`src/rtl/mod_counter_pkg.sv`:
```
// Shared constants and helpers for the modulo-N counter: direction encoding,
// saturating load and parameter legality checks.
package mod_counter_pkg;

  localparam logic DIR_UP   = 1'b1;
  localparam logic DIR_DOWN = 1'b0;

  localparam int unsigned MIN_MODULUS      = 2;
  localparam int unsigned MIN_PRESCALE_DIV = 1;

  // A modulus must give at least two states and fit in the counter width.
  function automatic bit modulus_legal(input int unsigned width, input int unsigned modulus);
    longint unsigned span;
    span = longint'(1) << width;
    return (modulus >= MIN_MODULUS) && (longint'(modulus) <= span);
  endfunction

  // Out-of-range load values clamp to the top state instead of wrapping.
  function automatic int unsigned sat_load(input int unsigned value, input int unsigned modulus);
    return (value < modulus) ? value : modulus - 1;
  endfunction

endpackage

```
`src/rtl/mod_prescaler.sv`:
```
// Counts enabled cycles 0..DIV-1 and flags the cycle that completes a period.
// Only instantiated when MOD_COUNTER_PRESCALE_EN is defined.
module mod_prescaler #(
  parameter int unsigned DIV = 4
) (
  input  logic clk,
  input  logic reset,
  input  logic enable,
  input  logic clr,
  output logic tick
);

  localparam int unsigned     CW   = (DIV > 1) ? $clog2(DIV) : 1;
  localparam logic [CW-1:0]   LAST = CW'(DIV - 1);

  logic [CW-1:0] r_cnt;

  always_ff @(posedge clk) begin
    if (!reset || clr) begin
      r_cnt <= '0;
    end else if (enable) begin
      r_cnt <= (r_cnt == LAST) ? '0 : r_cnt + 1'b1;
    end
  end

  assign tick = enable && (r_cnt == LAST);

endmodule

```
`src/rtl/mod_counter_gen.sv`:
```
// Parametrised modulo-N up/down counter with load, clear, terminal-count pulse
// and sticky wrap flag. Define MOD_COUNTER_PRESCALE_EN to divide the step rate.
module mod_counter_gen
  import mod_counter_pkg::*;
#(
  parameter int unsigned WIDTH        = 3,
  parameter int unsigned MODULUS      = 7,
  parameter int unsigned PRESCALE_DIV = 4
) (
  input  logic             clk,
  input  logic             reset,
  input  logic             enable,
  input  logic             up_down,
  input  logic             load,
  input  logic [WIDTH-1:0] load_value,
  input  logic             clear,
  input  logic             sticky_clr,
  output logic [WIDTH-1:0] count,
  output logic             tc,
  output logic             active,
  output logic             wrap_sticky
);

  localparam logic [WIDTH-1:0] MAX_VAL = WIDTH'(MODULUS - 1);

  if (!modulus_legal(WIDTH, MODULUS)) begin : g_bad_modulus
    $error("mod_counter_gen: MODULUS must satisfy 2 <= MODULUS <= 2**WIDTH");
  end
  if (PRESCALE_DIV < MIN_PRESCALE_DIV) begin : g_bad_prescale
    $error("mod_counter_gen: PRESCALE_DIV must be >= 1");
  end

  logic [WIDTH-1:0] r_count;
  logic             r_tc;
  logic             r_active;
  logic             r_sticky;

  logic             w_tick;
  logic             w_step;
  logic             w_wrap;
  logic [WIDTH-1:0] w_next;
  logic [WIDTH-1:0] w_load_sat;

`ifdef MOD_COUNTER_PRESCALE_EN
  mod_prescaler #(.DIV(PRESCALE_DIV)) u_prescaler (
    .clk    (clk),
    .reset  (reset),
    .enable (enable),
    .clr    (clear | load),
    .tick   (w_tick)
  );
`else
  assign w_tick = enable;
`endif

  // Wrap is decided by comparing before the increment, so MODULUS = 2**WIDTH
  // still produces tc through the explicit compare.
  assign w_step = w_tick && !clear && !load;
  assign w_wrap = w_step && ((up_down == DIR_UP) ? (r_count == MAX_VAL) : (r_count == '0));

  always_comb begin
    w_next = r_count;
    if (up_down == DIR_UP) begin
      w_next = (r_count == MAX_VAL) ? '0 : r_count + 1'b1;
    end else begin
      w_next = (r_count == '0) ? MAX_VAL : r_count - 1'b1;
    end
  end

  assign w_load_sat = WIDTH'(sat_load(32'(load_value), MODULUS));

  always_ff @(posedge clk) begin
    if (!reset) begin
      r_count  <= '0;
      r_tc     <= 1'b0;
      r_active <= 1'b0;
    end else if (clear) begin
      r_count  <= '0;
      r_tc     <= 1'b0;
      r_active <= 1'b0;
    end else if (load) begin
      r_count  <= w_load_sat;
      r_tc     <= 1'b0;
      r_active <= 1'b0;
    end else if (w_step) begin
      r_count  <= w_next;
      r_tc     <= w_wrap;
      r_active <= 1'b1;
    end else begin
      r_tc     <= 1'b0;
      r_active <= 1'b0;
    end
  end

  // A wrap in the same cycle as sticky_clr keeps the flag set.
  always_ff @(posedge clk) begin
    if (!reset) begin
      r_sticky <= 1'b0;
    end else if (w_wrap) begin
      r_sticky <= 1'b1;
    end else if (sticky_clr) begin
      r_sticky <= 1'b0;
    end
  end

  assign count       = r_count;
  assign tc          = r_tc;
  assign active      = r_active;
  assign wrap_sticky = r_sticky;

endmodule

```
`config.mk`:
```
export PLATFORM = asap7
export DESIGN_NAME = mod_counter_gen
export DESIGN_NICKNAME = d
export VERILOG_FILES = /design/src/rtl/mod_counter_pkg.sv /design/src/rtl/mod_prescaler.sv /design/src/rtl/mod_counter_gen.sv
export SDC_FILE = /design/constraint.sdc
export NUM_CORES = 1
export LEC_CHECK = 0
export ABC_AREA = 1
export BUFFER_PORTS_ARGS = -buffer_cell BUFx2_ASAP7_75t_R
export CAP_MARGIN = 10
export CORE_AREA = 2 2 6.1 6.3
export CORNER = TC
export CTS_CLUSTER_DIAMETER = 40
export DETAILED_ROUTE_END_ITERATION = 7
export DIE_AREA = 0 0 8.1 8.3
export PLACE_DENSITY = 0.76
export SLEW_MARGIN = 20
export SYNTH_ARGS = -nofsm -noshare
export SYNTH_HDL_FRONTEND = slang
export SYNTH_SLANG_ARGS = --single-unit
```
`constraint.sdc`:
```
# times in ps, capacitances in fF
create_clock -name clk -period 195 [get_ports clk]
set_input_delay 39 -clock clk [delete_from_list [all_inputs] [get_ports clk]]
set_output_delay 39 -clock clk [all_outputs]
set_load 0.5 [all_outputs]
```
==> reports/qor.txt, run 1 <==
Status - complete, no violations
Largest net degree at the start of global routing - 7
Biggest area consumer among synthesized cells - DFFHQNx1
Total iterations of the first detailed-routing run - 2
Worst-path maximum fanout - 4
Crit start category - flip-flop
Clk sink count - 6
FF-to-FF path depth - 5
Root Buffer - BUFx2
WL M2 - 38 µm
Reg-to-Reg Start - count[1]
Hold depth - 3
Worst hold path startpoint - sticky_clr
Final Hold Viols - 0
Initial cell density of the core - 41.1%
Fin nets - 85
Final setup violation count - 0
Area growth syn-to-layout - 31.8%
Max-cap viol count - 0
Vias in the first global route - 472
Fin worst setup slack - 12.4 ps
Share of the synthesized area in the top cell type - 26.3%
Die area - 67.2 µm²
Post-synthesis area per instance - 0.121 µm²
Vias/cell - 4.61
Proportion of layout cells with a drive suffix above 1 - 41.1%
Critical path buffer and inverter count - 2
Yosys warnings - 1
DRC Markers - 0
Post-synth cell types - 18
# IOs - 16
Multi-input logic area - 3.98 µm²
Detail Route Antenna Nets - 0
Largest delay contributor family on the critical path - flip-flops
GP Congestion - 0.509
CP max stage delay - 69 ps
Fill cells - 106
Critical Path End Type - output port
Worst EP arrival - 144 ps
P_leak - 7.37 nW
Drt wl/cell - 1.13 µm
Final Max Tran Viols - 0
Cells after synthesis - 55
Clk Latency, worst-skew pair - 36 ps
Register Area - 1.79 µm²
TNS Setup - 0 ps
P per Cell Area - 10300 nW/µm²
#FFs+latches synth - 6
Total global routing overflow - 0
ANT cells - 0
Actual slew at the worst max-slew pin - 41.2 ps
Detailed placement HPWL - 103 µm
RSZ-0062 raised after global routing - false
1st-iter DRT viols - 5
Kind of critical path - reg2out
Wire length on M4 - 15 µm
Worst Hold Endpoint - wrap_sticky
Cts hold-fix bufs - 0
Via count - 475
Die H - 8.30 µm
F_max - 5480 MHz
Synth top area cells - DFFHQNx1 (26%), NAND2x1 (12%), AOI21x1 (8.8%)
Final period utilization - 93.7%
Crit-path cells - INVx4 -> BUFx2
Final min period - 183 ps
Clock Tree Buf Depth - 2
Reg-to-reg endpoint - count[0]
Core area - 16.2 µm²
Sequential fraction of the synthesis area - 26.3%
Port Buffers - 15
R2r setup slk - 16 ps
H-tree depth - 1
Number of core rows - 15
Final wirelength - 116 µm
Final Skew - 1.41 ps
HP Class - in2reg
Final Core Density - 54.1%
Post-Syn Area - 6.65 µm²
First-pass GRT wire length - 194 µm
Die X - 8.10 µm
Slew HR - 87.1%
Clock-pin slew on the worst setup and hold paths - 12 ps
GRT Resource Usage Total - 2.33%
Worst-case vdd ir drop - 1.95 mV
Critical Path RT - 156 ps
CTS buffer count - 3
Setup WS pre-CTS - 10.4 ps
Slowest CP cell - DFFHQNx2
M3 WL - 50 µm
Net Count, Synth - 65
TritonCTS clock tree - built
-- registers in the layout, summed over array words and instances (netlist names) --
signal	count
active	1
count	3
wrap_sticky	1
tc	1
-- timing repair --
| item | 4_1_cts | 5_1_grt |
|---|---|---|
| setup buffers | 2 | 1 |
| endpoints found under the setup margin | 2 | 1 |
| gates resized for setup | 2 | 1 |
-- power by group --
part	switching, W	internal (W)
registers	0.000000817	0.0000384
logic	0.0000129	0.0000104
clock network	0.0000123	0.0000156
-- worst max-delay path by stage --
stage,from,end,cells after the start
after CTS,count[2],count[2],2
final,count[2],count[2],2
after global routing,count[2],count[2],2
after floorplan,count[2],count[0],5
after global placement,count[1],count[0],4
after detailed placement,count[1],count[0],4
-- area by class of cell --
cell class	count	area share, %
clock buffers	3	2.50
inverters	10	5.49
multi-input cells	36	45.4
flip-flops and latches	6	20.5
well taps	30	9.98
repair buffers	18	16.1
-- stage by stage --
stage / hold WS, ps / instances / instance area [µm²] / power, W
after detailed placement: 65.4 / 97 / 8.18 / 0.0000621
after global placement: 64.8 / 97 / 8.18 / 0.0000620
after CTS: 26.6 / 102 / 8.66 / 0.0000907
final: 27.2 / 103 / 8.76 / 0.0000904
after floorplan: 47.5 / 55 / 6.65 / 0.0000573
after global routing: 25.4 / 103 / 8.76 / 0.0000945
-- placed cells by master, fill, tap and decap left out --
cell,Yosys,final
BUFx3,0,2
NAND3x1,1,1
OR3x1,1,1
AOI21x1,5,5
AOI22x1,3,3
OAI21x1,4,4
BUFx2,0,18
NOR2x1,6,6
NAND2x1,9,9
AND4x1,1,1
DFFHQNx2,0,3
AND2x2,1,1
NOR2x2,1,1
INVx1,9,9
XOR2x2,1,1
INVx4,1,1
AND3x1,1,1
DFFHQNx1,6,3
BUFx6f,3,1
AND3x4,1,1
AND2x4,1,1
-- cells by family (layout without fill, tap and decap cells) --
group           after synthesis  after routing  synth area share [%]
simple gates                 23             23                  35.1
buf+inv                      13             31                  13.8
flops                         6              6                  26.3
xor+xnor                      1              1                  2.41
compound gates               12             12                  22.4
-- tightest hold or removal path, delay by kind of cell --
family	cells	cell delay, ps
buf+inv	1	13
simple gates	1	15
compound gates	1	7
-- Yosys cell counts --
cell type / number
AOI22x1: 3
OAI21x1: 4
OR3x1: 1
AND2x2: 1
DFFHQNx1: 6
XOR2x2: 1
AND3x4: 1
AND2x4: 1
INVx4: 1
NOR2x1: 6
AND3x1: 1
AOI21x1: 5
INVx1: 9
NOR2x2: 1
NAND2x1: 9
BUFx6f: 3
AND4x1: 1
NAND3x1: 1
-- metal layers --
metal	track usage, %	share of wire (%)	vias up
M7	0	0	-
M6	0	0	0
M5	2.55	10	0
M4	1.32	13	9
M3	4.18	43	27
M2	3.62	33	230
M1	-	-	209
Note: power is estimated with default switching activity, not from simulation.
==> inputs of run 2 (changes only) <==
--- a/config.mk
+++ b/config.mk
@@ -13,7 +13,7 @@
 export CTS_CLUSTER_DIAMETER = 40
 export DETAILED_ROUTE_END_ITERATION = 7
 export DIE_AREA = 0 0 8.1 8.3
-export PLACE_DENSITY = 0.76
+export PLACE_DENSITY_LB_ADDON = 0.1
 export SLEW_MARGIN = 20
 export SYNTH_ARGS = -nofsm -noshare
 export SYNTH_HDL_FRONTEND = slang
==> run 2 against run 1 <==
- clock skew shrank 0.11 ps
- clock power about the same
- fmax down 3.6%
- sequential power hardly changed
- flip-flop and latch count did not move
- via count down 7.6%
- critical endpoint unchanged
==> reports/qor.txt, run 2 (synthesized netlist as in run 1, its figures left out) <==
First-pass GRT wire length - 204 µm (+5.2%)
Proportion of layout cells with a drive suffix above 1 - 40.3% (-0.82 points)
Die H - 8.30 µm (unchanged)
Max FFs per register - 3 (unchanged)
Core area - 16.2 µm² (unchanged)
H-tree depth - 1 (unchanged)
Fin nets - 84 (-1.2%)
Clock-pin slew on the worst setup and hold paths - 12 ps (about the same)
Status - complete, no violations
Placed instance area - 8.18 µm² (unchanged)
Cts hold-fix bufs - 0 (unchanged)
Worst EP arrival - 150 ps (+7 ps)
Slew HR - 87.1% (about the same)
Kind of critical path - reg2out
1st-iter DRT viols - 4 (-1)
TNS Setup - 0 ps (unchanged)
Detail Route Antenna Nets - 0 (unchanged)
Root Buffer - BUFx2
Die area - 67.2 µm² (unchanged)
Via count - 439 (-7.6%)
Finished Cell Area - 8.68 µm² (-1.0%)
DRC Markers - 0 (unchanged)
Crit start category - flip-flop
GRT Resource Usage Total - 2.43% (+0.10 points)
Die X - 8.10 µm (unchanged)
Fill cells - 90 (-15%)
Final Core Density - 53.6% (-0.54 points)
Hold Slack - 27.4 ps (+0.222 ps)
HP Class - in2reg
Actual slew at the worst max-slew pin - 41.2 ps (-0.0490 ps)
Area growth syn-to-layout - 30.5%
Number of core rows - 15 (unchanged)
Port Buffers - 15 (unchanged)
# IOs - 16 (unchanged)
Critical Path End Type - output port
RSZ-0062 raised after global routing - false
P_leak - 7.19 nW (-2.5%)
P per Cell Area - 10400 nW/µm² (+0.59%)
Final Max Tran Viols - 0 (unchanged)
Vias/cell - 4.30 (-6.7%)
Largest net degree at the start of global routing - 7 (unchanged)
Post-Place Cells - 97 (unchanged)
F_max - 5280 MHz (-3.6%)
CP max stage delay - 74 ps (+5 ps)
Final Hold Viols - 0 (unchanged)
Multi-input logic area - 3.98 µm² (unchanged)
Clock Tree Buf Depth - 2 (unchanged)
Finished Layout Cells - 102 (-0.97%)
Final min period - 189 ps (+6.74 ps)
Total global routing overflow - 0 (unchanged)
TritonCTS clock tree - built
Most frequent cells in the layout - BUFx2 (18), INVx1 (9), NAND2x1 (9)
GP Congestion - 0.526 (+3.4%)
Vias in the first global route - 463 (-1.9%)
Drt wl/cell - 1.13 µm (+0.11%)
ANT cells - 0 (unchanged)
Total iterations of the first detailed-routing run - 2 (unchanged)
Clk sink count - 6 (unchanged)
Detailed placement HPWL - 105 µm (+1.8%)
Critical Path RT - 156 ps (about the same)
Register Area - 1.79 µm² (unchanged)
CTS buffer count - 3 (unchanged)
Crit-path cells - INVx4 -> BUFx2
Final setup violation count - 0 (unchanged)
Max-cap viol count - 0 (unchanged)
Slowest CP cell - DFFHQNx2
Final Skew - 1.30 ps (-0.111 ps)
Final wirelength - 115 µm (-0.86%)
Initial cell density of the core - 41.1% (unchanged)
Worst-case vdd ir drop - 2.06 mV (+5.5%)
Final period utilization - 97.1% (+3.5 points)
Clk Latency, worst-skew pair - 35 ps (about the same)
Worst-path maximum fanout - 4 (unchanged)
Commonest non-fill, non-tap cell in the layout - BUFx2
==> run 2: changes by cell type in the layout (fill, tap and decap cells not counted) <==
cell / before / now
BUFx3: 2 / 1
==> run 2: repair_timing <==
item | in CTS | in global routing
setup endpoints to repair | 2 | 1
endpoints found under the hold margin | 0 | 0
pin swaps | 0 | 0
gates resized for setup | 2 | 1
setup buffers | 2 | 0
==> run 2: through the flow <==
stage | setup slack [ps] | power, W
finish | 5.63 | 0.0000900
global route | 0.517 | 0.0000939
CTS | 1.23 | 0.0000909
detailed placement | 7.93 | 0.0000622
global placement | 12.2 | 0.0000622
floorplan | 22.8 | 0.0000573
==> run 2: critical path: cells and delay by family, from the launching register on <==
family	cells	cell delay, ps
flip-flops	1	74
buffers and inverters	2	40
==> run 2: worst paths after layout <==
path / startpoint / end / slack (ps) / cells after the start
setup / recovery: count[2] / count[2] / 6 / 2
hold / removal: sticky_clr / wrap_sticky / 27 / 3
setup reg to reg: count[0] / count[0] / 17 / 5
hold reg to reg: wrap_sticky / wrap_sticky / 66 / 2
==> run 2: per-layer routing <==
layer	track usage [%]	routed length, µm	up-vias
M2	4.09	43	206
M1	-	-	207
M7	0	0	-
M5	2.43	8	0
M3	4.13	48	20
M6	0	0	0
M4	1.56	15	6
==> run 2: power by group <==
part	total (W)	internal (W)	switching (W)
clock network	0.0000279	0.0000156	0.0000123
logic	0.0000227	0.0000102	0.0000125
registers	0.0000394	0.0000384	0.00000102
==> run 2: area by class of cell <==
type / instances / area share [%]
multi-input cells: 36 / 45.9
flip-flops and latches: 6 / 20.7
repair buffers: 17 / 15.3
well taps: 30 / 10.1
inverters: 10 / 5.55
clock buffers: 3 / 2.52
